$ cat src/rtl/montador_programa_if.sv
// Load-side bus of the program loader: instruction fields with valid/ready,
// start/fin control pulses, and the instruction-memory write port plus status.
interface montador_programa_if #(
    parameter int ADDR_W = 5
) ();
    logic              start;
    logic              in_valid;
    logic              in_ready;
    logic [3:0]        opcode;
    logic [1:0]        rd;
    logic [1:0]        ra;
    logic [1:0]        rb;
    logic [3:0]        imm;
    logic [ADDR_W-1:0] target;
    logic              fin;
    logic              mem_we;
    logic [ADDR_W-1:0] mem_addr;
    logic [9:0]        mem_data;
    logic [ADDR_W:0]   count;
    logic              done;
    logic              erro;

    modport master (
        output start, in_valid, opcode, rd, ra, rb, imm, target, fin,
        input  in_ready, mem_we, mem_addr, mem_data, count, done, erro
    );

    modport slave (
        input  start, in_valid, opcode, rd, ra, rb, imm, target, fin,
        output in_ready, mem_we, mem_addr, mem_data, count, done, erro
    );
endinterface

$ cat src/rtl/montador_programa.sv
// Program loader: packs instruction fields into 10-bit machine words, writes them
// sequentially into instruction memory and pads the unused tail with RST words.
module montador_programa #(
    parameter int         PROG_DEPTH = 32,
    parameter int         ADDR_W     = 5,
    parameter logic [9:0] PAD_WORD   = 10'b0111000000
) (
    input  logic               clk,
    input  logic               rst_n,
    montador_programa_if.slave bus
);
    localparam logic [2:0] IDLE   = 3'd0;
    localparam logic [2:0] ACCEPT = 3'd1;
    localparam logic [2:0] WRITE  = 3'd2;
    localparam logic [2:0] PAD    = 3'd3;
    localparam logic [2:0] DONE   = 3'd4;

    localparam logic [ADDR_W-1:0] LAST_ADDR = ADDR_W'(PROG_DEPTH - 1);
    localparam logic [ADDR_W-1:0] ADDR_ONE  = ADDR_W'(1);
    localparam logic [ADDR_W:0]   CNT_ONE   = (ADDR_W + 1)'(1);

    logic [2:0]        state_q, state_d;
    logic [ADDR_W-1:0] addr_q, addr_d;
    logic [9:0]        data_q, data_d;
    logic [ADDR_W:0]   count_q, count_d;
    logic              erro_q, erro_d;

    logic       use_rd, use_ra, use_rb, use_imm, use_tgt;
    logic [4:0] tgt5;
    logic [9:0] enc_word;

    assign tgt5 = 5'(bus.target);

    // Each opcode enables only the fields it carries; everything else packs as zero.
    always_comb begin
        use_rd  = 1'b0;
        use_ra  = 1'b0;
        use_rb  = 1'b0;
        use_imm = 1'b0;
        use_tgt = 1'b0;
        case (bus.opcode)
            4'b0000, 4'b0001: begin
                use_rd = 1'b1;
                use_ra = 1'b1;
                use_rb = 1'b1;
            end
            4'b0010, 4'b0011, 4'b1101, 4'b1110: begin
                use_rd  = 1'b1;
                use_imm = 1'b1;
            end
            4'b0100, 4'b0101, 4'b1000, 4'b1011, 4'b1100: begin
                use_rd = 1'b1;
                use_ra = 1'b1;
            end
            4'b0110, 4'b1111: use_rd  = 1'b1;
            4'b1001, 4'b1010: use_tgt = 1'b1;
            default: ;
        endcase
        enc_word = {bus.opcode, 6'b000000}
                 | (use_rd  ? {4'b0000, bus.rd, 4'b0000}   : 10'd0)
                 | (use_ra  ? {6'b000000, bus.ra, 2'b00}   : 10'd0)
                 | (use_rb  ? {8'b00000000, bus.rb}        : 10'd0)
                 | (use_imm ? {6'b000000, bus.imm}         : 10'd0)
                 | (use_tgt ? {5'b00000, tgt5}             : 10'd0);
    end

    always_comb begin
        state_d = state_q;
        addr_d  = addr_q;
        data_d  = data_q;
        count_d = count_q;
        erro_d  = erro_q;
        if (bus.start) begin
            state_d = ACCEPT;
            addr_d  = '0;
            count_d = '0;
            erro_d  = 1'b0;
        end else begin
            if (bus.in_valid && (state_q == WRITE || state_q == PAD || state_q == DONE)) begin
                erro_d = 1'b1;
            end
            case (state_q)
                ACCEPT: begin
                    // An instruction beats a simultaneous fin; fin must be re-pulsed.
                    if (bus.in_valid) begin
                        data_d  = enc_word;
                        state_d = WRITE;
                    end else if (bus.fin) begin
                        data_d  = PAD_WORD;
                        state_d = PAD;
                    end
                end
                WRITE: begin
                    count_d = count_q + CNT_ONE;
                    if (addr_q == LAST_ADDR) begin
                        state_d = DONE;
                    end else begin
                        addr_d  = addr_q + ADDR_ONE;
                        state_d = ACCEPT;
                    end
                end
                PAD: begin
                    if (addr_q == LAST_ADDR) begin
                        state_d = DONE;
                    end else begin
                        addr_d = addr_q + ADDR_ONE;
                    end
                end
                default: ;
            endcase
        end
    end

    always_ff @(posedge clk or negedge rst_n) begin
        if (!rst_n) begin
            state_q <= IDLE;
            addr_q  <= '0;
            data_q  <= '0;
            count_q <= '0;
            erro_q  <= 1'b0;
        end else begin
            state_q <= state_d;
            addr_q  <= addr_d;
            data_q  <= data_d;
            count_q <= count_d;
            erro_q  <= erro_d;
        end
    end

    // start suppresses the write (and the handshake) of the cycle it arrives in.
    assign bus.mem_we   = (state_q == WRITE || state_q == PAD) && !bus.start;
    assign bus.in_ready = (state_q == ACCEPT) && !bus.start;
    assign bus.mem_addr = addr_q;
    assign bus.mem_data = data_q;
    assign bus.count    = count_q;
    assign bus.done     = (state_q == DONE);
    assign bus.erro     = erro_q;
endmodule

$ cat src/flat_wrapper.sv
// flat-port wrapper written by rule: the top's interface ports become plain ports
module montador_programa_flat 
#(
    parameter int         PROG_DEPTH = 32,
    parameter int         ADDR_W     = 5,
    parameter logic [9:0] PAD_WORD   = 10'b0111000000
)
  (clk, rst_n, bus_start, bus_in_valid, bus_opcode, bus_rd, bus_ra, bus_rb, bus_imm, bus_target, bus_fin, bus_in_ready, bus_mem_we, bus_mem_addr, bus_mem_data, bus_count, bus_done, bus_erro);
  montador_programa_if #(.ADDR_W(ADDR_W)) bus_i ();
  input  logic clk;
  input  logic rst_n;
  input wire logic [$bits(bus_i.start)-1:0] bus_start;
  input wire logic [$bits(bus_i.in_valid)-1:0] bus_in_valid;
  input wire logic [$bits(bus_i.opcode)-1:0] bus_opcode;
  input wire logic [$bits(bus_i.rd)-1:0] bus_rd;
  input wire logic [$bits(bus_i.ra)-1:0] bus_ra;
  input wire logic [$bits(bus_i.rb)-1:0] bus_rb;
  input wire logic [$bits(bus_i.imm)-1:0] bus_imm;
  input wire logic [$bits(bus_i.target)-1:0] bus_target;
  input wire logic [$bits(bus_i.fin)-1:0] bus_fin;
  output wire logic [$bits(bus_i.in_ready)-1:0] bus_in_ready;
  output wire logic [$bits(bus_i.mem_we)-1:0] bus_mem_we;
  output wire logic [$bits(bus_i.mem_addr)-1:0] bus_mem_addr;
  output wire logic [$bits(bus_i.mem_data)-1:0] bus_mem_data;
  output wire logic [$bits(bus_i.count)-1:0] bus_count;
  output wire logic [$bits(bus_i.done)-1:0] bus_done;
  output wire logic [$bits(bus_i.erro)-1:0] bus_erro;
  assign bus_i.start = bus_start;
  assign bus_i.in_valid = bus_in_valid;
  assign bus_i.opcode = bus_opcode;
  assign bus_i.rd = bus_rd;
  assign bus_i.ra = bus_ra;
  assign bus_i.rb = bus_rb;
  assign bus_i.imm = bus_imm;
  assign bus_i.target = bus_target;
  assign bus_i.fin = bus_fin;
  assign bus_in_ready = bus_i.in_ready;
  assign bus_mem_we = bus_i.mem_we;
  assign bus_mem_addr = bus_i.mem_addr;
  assign bus_mem_data = bus_i.mem_data;
  assign bus_count = bus_i.count;
  assign bus_done = bus_i.done;
  assign bus_erro = bus_i.erro;
  montador_programa #(.PROG_DEPTH(PROG_DEPTH), .ADDR_W(ADDR_W), .PAD_WORD(PAD_WORD)) u_core (.clk(clk), .rst_n(rst_n), .bus(bus_i));
endmodule
$ cat config.mk
export PLATFORM = ihp-sg13g2
export DESIGN_NAME = montador_programa_flat
export DESIGN_NICKNAME = d
export VERILOG_FILES = /design/src/rtl/montador_programa_if.sv /design/src/rtl/montador_programa.sv /design/src/flat_wrapper.sv
export SDC_FILE = /design/constraint.sdc
export NUM_CORES = 1
export LEC_CHECK = 0
export BUFFER_PORTS_ARGS = -buffer_cell sg13g2_buf_2
export CELL_PAD_IN_SITES_DETAIL_PLACEMENT = 0
export CELL_PAD_IN_SITES_GLOBAL_PLACEMENT = 1
export CORE_MARGIN = 18
export CORE_UTILIZATION = 26
export CTS_CLUSTER_DIAMETER = 80
export DETAILED_ROUTE_END_ITERATION = 8
export GPL_ROUTABILITY_DRIVEN = 0
export PLACE_DENSITY = 0.56
export SKIP_CTS_REPAIR_TIMING = 1
export SLEW_MARGIN = 40
export SYNTH_ARGS = -nofsm -noshare
export SYNTH_HDL_FRONTEND = slang
export SYNTH_SLANG_ARGS = --single-unit
export TNS_END_PERCENT = 30
$ cat constraint.sdc
create_clock -name clk -period 1.26 [get_ports clk]
set_input_delay 0.189 -clock clk [delete_from_list [all_inputs] [get_ports clk]]
set_output_delay 0.189 -clock clk [all_outputs]
set_load 0.05 [all_outputs]
Word level (Yosys, flattened, before mapping):

Cells that the tools add are included.

* word-level logic and storage cells: 81
* flip-flop bits (word level): 25

* equal/unequal tests: 22
* reduce and logical (&&, ||, !) cells: 21
* multiplexer cells: 25
* $add $sub $neg: 2
* bitwise operators: 6

Operator list (count)
* 10-bit OR: 5
* 4-bit == test, second input constant: 8
* 10-bit two-way mux: 2
* 5-bit two-way mux: 4
* 6-bit two-way mux: 3
* 3-bit two-way mux: 5
* 13-bit OR reduction: 1
* 4-bit by 3-bit == test with 1-bit output, second input constant: 3
* 3-bit case mux with 3 select lines: 1
* 4-bit by 2-bit == test with 1-bit output, second input constant: 2
* 4-bit two-way mux: 2
* 2-bit nonzero test: 4
* 1-bit two-way mux: 7
* 7-bit OR reduction: 1
* 6-bit by 1-bit adder with 6-bit output, second input constant: 1
* 3-bit by 2-bit == test with 1-bit output, second input constant: 2
* 3-bit AND reduction: 2
* 2-bit OR reduction: 3
* 5-bit by 1-bit adder with 5-bit output, second input constant: 1
* 5-bit == test, second input constant: 1
* 4-bit by 1-bit == test with 1-bit output, second input constant: 1
* 4-bit logical NOT: 1
* 4-bit != test, second input constant: 1
* 4-bit nonzero test: 1
* other kinds (11): 14

Depth between registers and ports, before layout:

Gate-level depths: netlist (run 1).

* word-level depth: 10
* gate-level depth with buffers: 7
* depth with buffers taken out: 4

Worst setup path before layout (run 1):

No wires, ideal clock.

* path kind: register to register
* start: register u_core.state_q[2]
* end: register u_core.erro_q (netlist: u_core.bus.erro)
* setup slack: 0.092 ns
* buffers on the path: 0
* required time: 1.135 ns
* clock period less this slack: 1.168 ns
* arrival: 1.043 ns
* cell stages (with the launch flop): 5
* library setup time: 0.125 ns
* cells stage by stage: dfrbpq_1 inv_1 nor3_1 o21ai_1 a21oi_1

RTL lines
* start, declared: RTL line montador_programa.sv:22 `logic [2:0] state_q, state_d;`
* start signal, assigned: RTL line montador_programa.sv:122 `state_q <= state_d;`
* 3-bit == test
* named net bus_done: RTL line flat_wrapper.sv:26 `output wire logic [$bits(bus_i.done)-1:0] bus_done;`
* 1-bit logical OR: RTL line montador_programa.sv:79 `if (bus.in_valid && (state_q == WRITE || state_q == PAD || state_q == DONE)) begin`
* 1-bit logical AND: RTL line montador_programa.sv:79
* 2-bit nonzero test (no source line)
* end signal, assigned: RTL line montador_programa.sv:126 `erro_q <= erro_d;`
* end, declared: RTL line montador_programa.sv:26 `logic erro_q, erro_d;`

The timed path passes the listed nets, and every way through them passes these cells.
A chain may end at the register's enable or synchronous reset.

Worst setup path in the final report (run 1):

* start: register u_core.addr_q[0] (netlist: u_core.bus.mem_addr[0])
* end: register u_core.state_q[0]

* cells in the longest elaborated chain, start to end: 4

Ends and longest elaborated chain
* start, declared: RTL line montador_programa.sv:23 `logic [ADDR_W-1:0] addr_q, addr_d;`
* start signal, assigned: RTL line montador_programa.sv:123 `addr_q <= addr_d;`
* 5-bit == test (*): RTL line montador_programa.sv:95, montador_programa.sv:103
* 3-bit two-way mux: RTL line montador_programa.sv:95 `if (addr_q == LAST_ADDR) begin`
* 3-bit case mux with 3 select lines: RTL line montador_programa.sv:82 `case (state_q)`
* 3-bit two-way mux: RTL line montador_programa.sv:73 `if (bus.start) begin`

Every way passes the cells marked *; elsewhere a longest branch is shown, timed or not.

==> run metrics, run 1 <==
area delta synth->final 20.7%; wire per inst 25.8 µm; RSZ-0062 raised after global routing false; final setup fails 0; Yosys cell types 27; Metal4 wire length roughly 17 µm; worst slew pin tran between 0.2 and 0.25 ns; mapped cell area 2460 µm²; average cell area after synthesis 16.4 µm²; ratio of cells with drive above 1 in the final layout 0.271; overflow left after global routing 0; maximum fanout along the worst path 5; Synth area leader dfrbpq_1; TritonCTS Buffers 5; Clk pin slew, worst setup/hold paths ~0.05 ns; detailed placement HPWL 4520 µm; die footprint 17800 µm²; Metal3 wire len about 2600 µm; die width 133 µm; vias after detailed routing 1194; TritonRoute pass-1 iters 4; global-route Metal2 utilization 0.102; WP data required about 1.4 ns; setup_tns 0 ns; Top Usage Layer GRT Metal2; Buf+Inv Stages, Crit Path 0; f_max ~920 MHz; CTS Root Cell buf_4; First DRT Iteration DRCs 56; chip height 133 µm; CTS Sinks 25; Tap Count 0; Diodes inserted 0; first-pass GRT wire length between 8000 and 9000 µm; LEAKAGE between 0.3 and 0.4 µW; Primary FF master, synth dfrbpq_1; Tmin final 1.08 ns; drt total wl 5420 µm; Cell Chain, Critical Path nand3_1 -> o21ai_1 -> nand3b_1 -> and2_1; maxcap violations 0; initial antenna violation count 0; syn nets 174; Rel. slew slack 0.901; CTS Buffer Depth 2; CP peak stage delay 0.28 ns; Metal2 wire length 2810 µm; Metal3 Use GR 0.0746; Setup WS post-layout 0.177 ns; max-fanout violation count 0; worst skew pair latency 0.19 ns; slowest CP cell o21ai_1; final hold violations 0; status finished clean; Place WS 0.178 ns; Crit Path Class register to register; Metal4 Track Usage GR 0; Post-route DRC 0; post-synthesis sequential area ratio 0.498; delay-heaviest family, CP simple AND/OR/NAND/NOR gates; via/cell ratio 5.69; CTS tree done; Max IR drop VDD about 7.5 mV; row count 25; cell area power density about 860 nW/µm²; Critical Path End Type register; starting density of the core 0.268; post-synthesis cell count 150; Slew Limit Fails 0; worst hold path class input port to register; aggregate global-route resource usage 0.0433; arrival time worst endpoint about 1.2 ns; PortBufs 48; Nets 233; Startpoint Class register; Final ANT Viol Nets 0; io pins 49; vias in the first global route 1284; Yosys warnings 1; core footprint 9160 µm²; dominant cells by area after synthesis dfrbpq_1, nor2_1, nand3b_1; Max Clock Skew about 0.0066 ns; largest net degree at the start of global routing 9; share of the synthesized area in the top cell type 0.498; CTS H-tree lvls 2; period utilization 0.859; Yosys reg bits 25
==> per-stage QoR <==
step                power [µW]  std cells  utilization  area (µm²)  hold WS [ns]
finish                    2570        210        0.324        2970         0.152
floorplan                 2000        150            -        2460         0.286
detailed placement        2270        202        0.314        2880         0.282
global placement          2260        202        0.314        2880         0.280
CTS                       2600        210        0.324        2970         0.147
global route              2700        210        0.324        2970         0.148
==> synthesized netlist by cell type, drive strengths merged, types with 6 or more instances <==
library cell and n:
a21oi 6, nand2 13, nand3 11, dfrbpq 25, nor2 16, nand3b 8, nand4 7, inv 11
xor2 6, and2 7, nor2b 6, a22oi 9
==> area by class of cell <==
class                           instances  area [µm²]
Timing Repair Buffer                   57         508
Sequential cell                        25        1220
Multi-Input combinational cell        109        1090
Clock inverter                          3        16.3
Fill cell                             621        6190
Inverter                               11        59.9
Clock buffer                            5        72.6
==> cell usage in the layout (no fill, tap or decap), drive strengths merged, types with 3 or more instances in the layout <==
cell    synthesis  routed
nor2b           6       6
dfrbpq         25      25
nand2          13      13
and2            7       7
o21ai           5       5
or3             3       3
nor2           16      16
xor2            6       6
nand3b          8       8
a21oi           6       6
nand4           7       7
inv            11      14
buf             5      62
nand3          11      11
a22oi           9       9
==> path summary, 6_finish.rpt <==
check	slack, ns	start	cells past startpoint	to
worst max-delay path	0.18	u_core.bus.mem_addr[0]	4	u_core.state_q[0]
worst min-delay path	0.15	bus_start	2	u_core.bus.erro
worst max register to register	0.18	u_core.bus.mem_addr[0]	4	u_core.state_q[0]
worst min register to register	0.29	u_core.bus.erro	2	u_core.bus.erro
max in group asynchronous	0.73	rst_n	2	u_core.bus.mem_addr[2]
min in group asynchronous	0.24	rst_n	1	u_core.bus.mem_data[4]
==> state kept, by name, summed over array words and instances, names as in the netlist <==
register and cells:
u_core.bus.mem_data 10, u_core.bus.count 6, u_core.bus.mem_addr 5, u_core.state_q 3, u_core.bus.erro 1
==> metal layers <==
metal	part of all wire	vias to the layer above
Metal2	0.52	534
Metal3	0.48	8
Metal4	0.0031	0
Metal5	0	-
Metal1	-	652
==> power by group <==
part | internal (µW) | total (µW) | switching, µW
Sequential | 1330 | 1410 | 75.1
Combinational | 265 | 833 | 568
Clock | 154 | 325 | 170
Total | 1750 | 2570 | 813
==> logic make-up after synthesis <==
logic type,after synthesis,share of synthesized area
and+or+nand+nor,78,0.295
DFF,25,0.498
AOI/OAI and AO/OA,21,0.0855
buffers and inverters,16,0.0598
xor gates and xnor gates,8,0.0472
muxes,2,0.0148
Note: power is estimated with default switching activity, not from simulation.
==> inputs of run 2 (changes only) <==
--- a/config.mk
+++ b/config.mk
@@ -13,6 +13,7 @@
 export CTS_CLUSTER_DIAMETER = 80
 export DETAILED_ROUTE_END_ITERATION = 8
 export GPL_ROUTABILITY_DRIVEN = 0
+export GPL_TIMING_DRIVEN = 0
 export PLACE_DENSITY = 0.56
 export SKIP_CTS_REPAIR_TIMING = 1
 export SLEW_MARGIN = 40
==> run 2 against run 1 <==
Setup slack worse by 0.062 ns. Cell count is 0.95% higher. Core utilization is 0.63 points higher. Clock-buffer cell count stayed put. Design area is 2.0% higher. Die area stayed put. Sequential power hardly changed. Clock skew is 0.0054 ns lower. Routed wire length is 3.2% higher. Sequential share of layout area is 0.79 points lower. Non-clock buffer count is 2 higher. Largest power group unchanged. Highest routed layer unchanged.
==> run metrics, run 2 (synthesis results as in run 1) <==
status finished clean (unchanged); CTS Sinks 25 (unchanged); chip height 133 µm (unchanged); Overall Power 2600 µW (was 2570 µW); Cell Count, Final, Fillers Out 212 (was 210); starting density of the core 0.268 (unchanged); first-pass GRT wire length 8450 µm (was 8400 µm); vias in the first global route 1314 (was 1284); Max IR drop VDD 7.03 mV (was 7.52 mV); TritonRoute pass-1 iters 4 (unchanged); Diodes inserted 0 (unchanged); RSZ-0062 raised after global routing false (unchanged); ratio of cells with drive above 1 in the final layout 0.283 (was 0.271); Slew Limit Fails 0 (unchanged); delay-heaviest family, CP simple AND/OR/NAND/NOR gates (unchanged); row count 25 (unchanged); detailed placement HPWL 4560 µm (was 4520 µm); Worst path most repeated cell buf_8; via/cell ratio 5.66 (was 5.69); final setup fails 0 (unchanged); wire per inst 26.4 µm (was 25.8 µm); core footprint 9160 µm² (unchanged); Tmin final 1.14 ns (was 1.08 ns); Metal4 wire length 21 µm (was 17 µm); period utilization 0.908 (was 0.859); Placed Cells 204 (was 202); Cell Chain, Critical Path nor2b_2 -> and3_1 -> buf_8 -> buf_8 -> buf_2 -> nand4_1 -> nand3_1 (was nand3_1 -> o21ai_1 -> nand3b_1 -> and2_1); worst hold path class input port to register (unchanged); most frequent cells in the layout buf_2, dfrbpq_1, nor2_1 (unchanged); CTS Buffer Depth 2 (unchanged); worst skew pair latency 0.20 ns (was 0.19 ns); initial antenna violation count 0 (unchanged); Clk pin slew, worst setup/hold paths 0.05 ns (about the same); aggregate global-route resource usage 0.0443 (was 0.0433); vias after detailed routing 1199 (was 1194); Final ANT Viol Nets 0 (unchanged); worst slew pin tran 0.237 ns (was 0.247 ns); Seq pwr share 0.545 (was 0.549); drt total wl 5590 µm (was 5420 µm); slowest CP cell dfrbpq_1 (was o21ai_1); area delta synth->final 23.1% (was 20.7%); WP data required 1.34 ns (was 1.35 ns); final hold violations 0 (unchanged); max-fanout violation count 0 (unchanged); Rel. slew slack 0.905 (was 0.901); Combinational Power Share 0.323 (was 0.325); PortBufs 47 (was 48); Metal3 wire len 2640 µm (was 2590 µm); Nets 235 (was 233); largest net degree at the start of global routing 9 (unchanged); io pins 49 (unchanged); Critical Path End Type register (unchanged); die footprint 17800 µm² (unchanged); maximum fanout along the worst path 8 (was 5); CP peak stage delay 0.24 ns (was 0.28 ns); CTS Root Cell buf_4 (unchanged); r2r setup slk 0.12 ns (was 0.18 ns); f_max 874 MHz (was 924 MHz); maxcap violations 0 (unchanged); Max Clock Skew 0.00115 ns (was 0.00656 ns); Tap Count 0 (unchanged); setup_tns 0 ns (unchanged); LEAKAGE 0.393 µW (was 0.397 µW); Post-route DRC 0 (unchanged); die width 133 µm (unchanged); Sw Ratio 0.321 (was 0.317); CTS tree done (unchanged); Crit Path Class register to register (unchanged); Place WS 0.0492 ns (was 0.178 ns); Metal2 wire length 2930 µm (was 2810 µm); Largest register FFs 10 (unchanged); Startpoint Class register (unchanged); overflow left after global routing 0 (unchanged); clock share of power 0.133 (was 0.127); arrival time worst endpoint 1.22 ns (was 1.17 ns); fin util 0.330 (was 0.324); First DRT Iteration DRCs 50 (was 56); internal cell power 1770 µW (was 1750 µW); most common cell after layout, fill and taps aside buf_2 (unchanged); CTS H-tree lvls 2 (unchanged); Buf+Inv Stages, Crit Path 3 (was 0); TritonCTS Buffers 5 (unchanged); cell area power density 861 nW/µm² (was 865 nW/µm²); Psw 836 µW (was 813 µW); Setup WS post-layout 0.116 ns (was 0.177 ns)
## run 2: changes by cell type in the layout (fill, tap and decap cells not counted)
cell   change
buf_8      +3
buf_1      -1
buf_2      +1
buf_4      -1
## run 2: final timing paths
path,start,end,cells past startpoint
worst max register to register,u_core.state_q[0],u_core.bus.mem_data[4],7
max in group asynchronous,rst_n,u_core.state_q[0],4
worst min register to register,u_core.bus.erro,u_core.bus.erro,2
worst max-delay path,u_core.state_q[0],u_core.bus.mem_data[4],7
worst min-delay path,bus_start,u_core.bus.erro,2
min in group asynchronous,rst_n,u_core.bus.mem_data[3],2
## run 2: through the flow
| step | area (µm²) | hold slack [ns] |
|---|---|---|
| after floorplan | 2460 | 0.286 |
| after CTS | 3020 | 0.105 |
| after global routing | 3030 | 0.105 |
| after detailed placement | 2940 | 0.277 |
| final | 3030 | 0.112 |
| after global placement | 2880 | 0.277 |
## run 2: worst reg2reg max path, delay by kind of cell (launching register included)
kind | cells | stage delay (ns)
and+or+nand+nor | 4 | 0.51
buffers and inverters | 3 | 0.28
DFF | 1 | 0.24
## run 2: area by class of cell
cell class	instances	area, µm²
buffer	5	87.1
fill	630	6140
clock buffer	5	72.6
clock inverter	3	16.3
sequential	25	1220
multi-input combinational	109	1090
timing repair buffer	54	479
inverter	11	59.9
## run 2: metal layers
layer,global-route usage,share of wire
Metal2,0.102,0.52
Metal3,0.0774,0.47
Metal4,0,0.0038
Metal5,0,0
## run 2: power groups by stage
stage	combinational (µW)	clock (µW)	sequential, µW
after floorplan	307	0	1700
after global placement	838	0	1430
after detailed placement	855	0	1430
after CTS	854	354	1420
after global routing	910	386	1440
final	840	346	1420
==> inputs of run 3 (changes only) <==
--- a/config.mk
+++ b/config.mk
@@ -14,7 +14,7 @@
 export DETAILED_ROUTE_END_ITERATION = 8
 export GPL_ROUTABILITY_DRIVEN = 0
 export GPL_TIMING_DRIVEN = 0
-export PLACE_DENSITY = 0.56
+export PLACE_DENSITY = 0.61
 export SKIP_CTS_REPAIR_TIMING = 1
 export SLEW_MARGIN = 40
 export SYNTH_ARGS = -nofsm -noshare
==> constraint.sdc (replaced) <==
create_clock -name clk -period 1.26 [get_ports clk]
set_input_delay 0.189 -clock clk [delete_from_list [all_inputs] [get_ports clk]]
set_output_delay 0.189 -clock clk [all_outputs]
set_load 0.005 [all_outputs]
==> run 3 against run 2 <==
Largest cell class unchanged. Die area stayed put. Critical path depth stayed put. Register-to-register slack hardly changed. Clock-buffer cell count stayed put.
==> run metrics, run 3 (synthesis results as in run 1) <==
Worst path most repeated cell buf_8 (unchanged); setup_tns 0 ns (unchanged); CTS tree done (unchanged); Buf+Inv Stages, Crit Path 3 (unchanged); Critical Path End Type register (unchanged); Placed Cells 204 (unchanged); slowest CP cell dfrbpq_1 (unchanged); vias in the first global route 1376 (was 1314); Nets 235 (unchanged); maxcap violations 0 (unchanged); First DRT Iteration DRCs 30 (was 50); PortBufs 47 (unchanged); wire per inst 26.0 µm (was 26.4 µm); detailed placement HPWL 4490 µm (was 4560 µm); RSZ-0062 raised after global routing false (unchanged); most frequent cells in the layout buf_2, dfrbpq_1, nor2_1 (unchanged); TritonCTS Buffers 5 (unchanged); Worst path depth 7 (unchanged); multi-input logic area 1090 µm² (unchanged); Largest register FFs 10 (unchanged); row count 25 (unchanged); final setup fails 0 (unchanged); WP data required 1.33 ns (was 1.34 ns); chip height 133 µm (unchanged); Clk pin slew, worst setup/hold paths 0.05 ns (about the same); Metal4 wire length 0 µm (was 21 µm); core footprint 9160 µm² (unchanged); most common cell after layout, fill and taps aside buf_2 (unchanged); ratio of cells with drive above 1 in the final layout 0.283 (unchanged); worst hold path class input port to register (unchanged); cell area power density 755 nW/µm² (was 861 nW/µm²); Cell Count, Final, Fillers Out 212 (unchanged); Post-route DRC 0 (unchanged); max-fanout violation count 0 (unchanged); Metal2 wire length 2590 µm (was 2930 µm); LEAKAGE 0.391 µW (was 0.393 µW); Layout fillers 642 (was 630); Slew Limit Fails 0 (unchanged); Diodes inserted 0 (unchanged); period utilization 0.907 (was 0.908); arrival time worst endpoint 1.22 ns (about the same); CTS Root Cell buf_4 (unchanged); maximum fanout along the worst path 8 (unchanged); first-pass GRT wire length 8580 µm (was 8450 µm); via/cell ratio 5.69 (was 5.66); CTS Buffer Depth 2 (unchanged); worst skew pair latency 0.19 ns (was 0.20 ns); R2R cell count 7 (unchanged); f_max 875 MHz (was 874 MHz); delay-heaviest family, CP simple AND/OR/NAND/NOR gates (unchanged); aggregate global-route resource usage 0.0438 (was 0.0443); TritonRoute pass-1 iters 3 (was 4); Max IR drop VDD 4.59 mV (was 7.03 mV); largest net degree at the start of global routing 9 (unchanged); Tmin final 1.14 ns (about the same); vias after detailed routing 1207 (was 1199); overflow left after global routing 0 (unchanged); worst slew pin tran 0.251 ns (was 0.237 ns); final hold violations 0 (unchanged); Max Clock Skew 0.00446 ns (was 0.00115 ns); die footprint 17800 µm² (unchanged); drt total wl 5510 µm (was 5590 µm); CP peak stage delay 0.24 ns (about the same); Crit Path Class register to register (unchanged); Final ANT Viol Nets 0 (unchanged); CTS H-tree lvls 2 (unchanged); initial antenna violation count 0 (unchanged); Startpoint Class register (unchanged); starting density of the core 0.268 (unchanged); CTS Sinks 25 (unchanged); Cell Chain, Critical Path nor2b_2 -> and3_1 -> buf_8 -> buf_8 -> buf_2 -> nand4_1 -> nand3_1 (unchanged); die width 133 µm (unchanged); hold path cells 2 (unchanged); area delta synth->final 23.1% (unchanged); Rel. slew slack 0.900 (was 0.905); FF/Latch Area 1220 µm² (unchanged); io pins 49 (unchanged); status finished clean (unchanged); Tap Count 0 (unchanged); Metal3 wire len 2920 µm (was 2640 µm)
run 3: cell counts in the layout (fill, tap and decap cells not counted):
No cell type changed its count.
run 3: final timing paths:
kind                                          end  slack, ns         startpoint
hold reg to reg                   u_core.bus.erro       0.29    u_core.bus.erro
max in group asynchronous  u_core.bus.mem_addr[0]       0.39              rst_n
setup / recovery           u_core.bus.mem_data[4]       0.12  u_core.state_q[0]
setup reg to reg           u_core.bus.mem_data[4]       0.12  u_core.state_q[0]
min in group asynchronous  u_core.bus.mem_data[5]       0.28              rst_n
hold / removal                    u_core.bus.erro       0.12          bus_start
run 3: report_power, final:
| group | internal [µW] | switching (µW) |
|---|---|---|
| registers | 1330 | 87.6 |
| logic | 274 | 260 |
| clock network | 154 | 176 |
| total | 1760 | 524 |
run 3: routing by layer:
metal / vias up / part of all wire / track usage
Metal5: - / 0 / 0
Metal4: 0 / 0 / 0
Metal2: 547 / 0.47 / 0.0936
Metal1: 660 / - / -
Metal3: 0 / 0.53 / 0.0822
run 3: stage by stage:
stage                     hold slack (ns)  instance area (µm²)  setup slack, ns   util  power [µW]
after floorplan                     0.272                 2460            0.360      -        1700
after global routing                0.108                 3030           0.0480  0.330        2420
after CTS                           0.111                 3020           0.0566  0.330        2310
after detailed placement            0.284                 2940           0.0842  0.320        1980
after global placement              0.278                 2880            0.190  0.315        1970
final                               0.117                 3030            0.117  0.330        2290
run 3: worst register-to-register path: stages, from the launching register on:
cell      delay [ns]
dfrbpq_1        0.24
nor2b_2         0.16
and3_1          0.16
buf_8           0.09
buf_8           0.07
buf_2           0.12
nand4_1         0.12
nand3_1         0.06
run 3: cell type report:
type | instances | share of cell area
buffer | 5 | 0.0288
clock buffer | 5 | 0.0240
clock inverter | 3 | 0.00540
inverter | 11 | 0.0198
multi-input combinational | 109 | 0.359
sequential | 25 | 0.405
timing repair buffer | 54 | 0.158
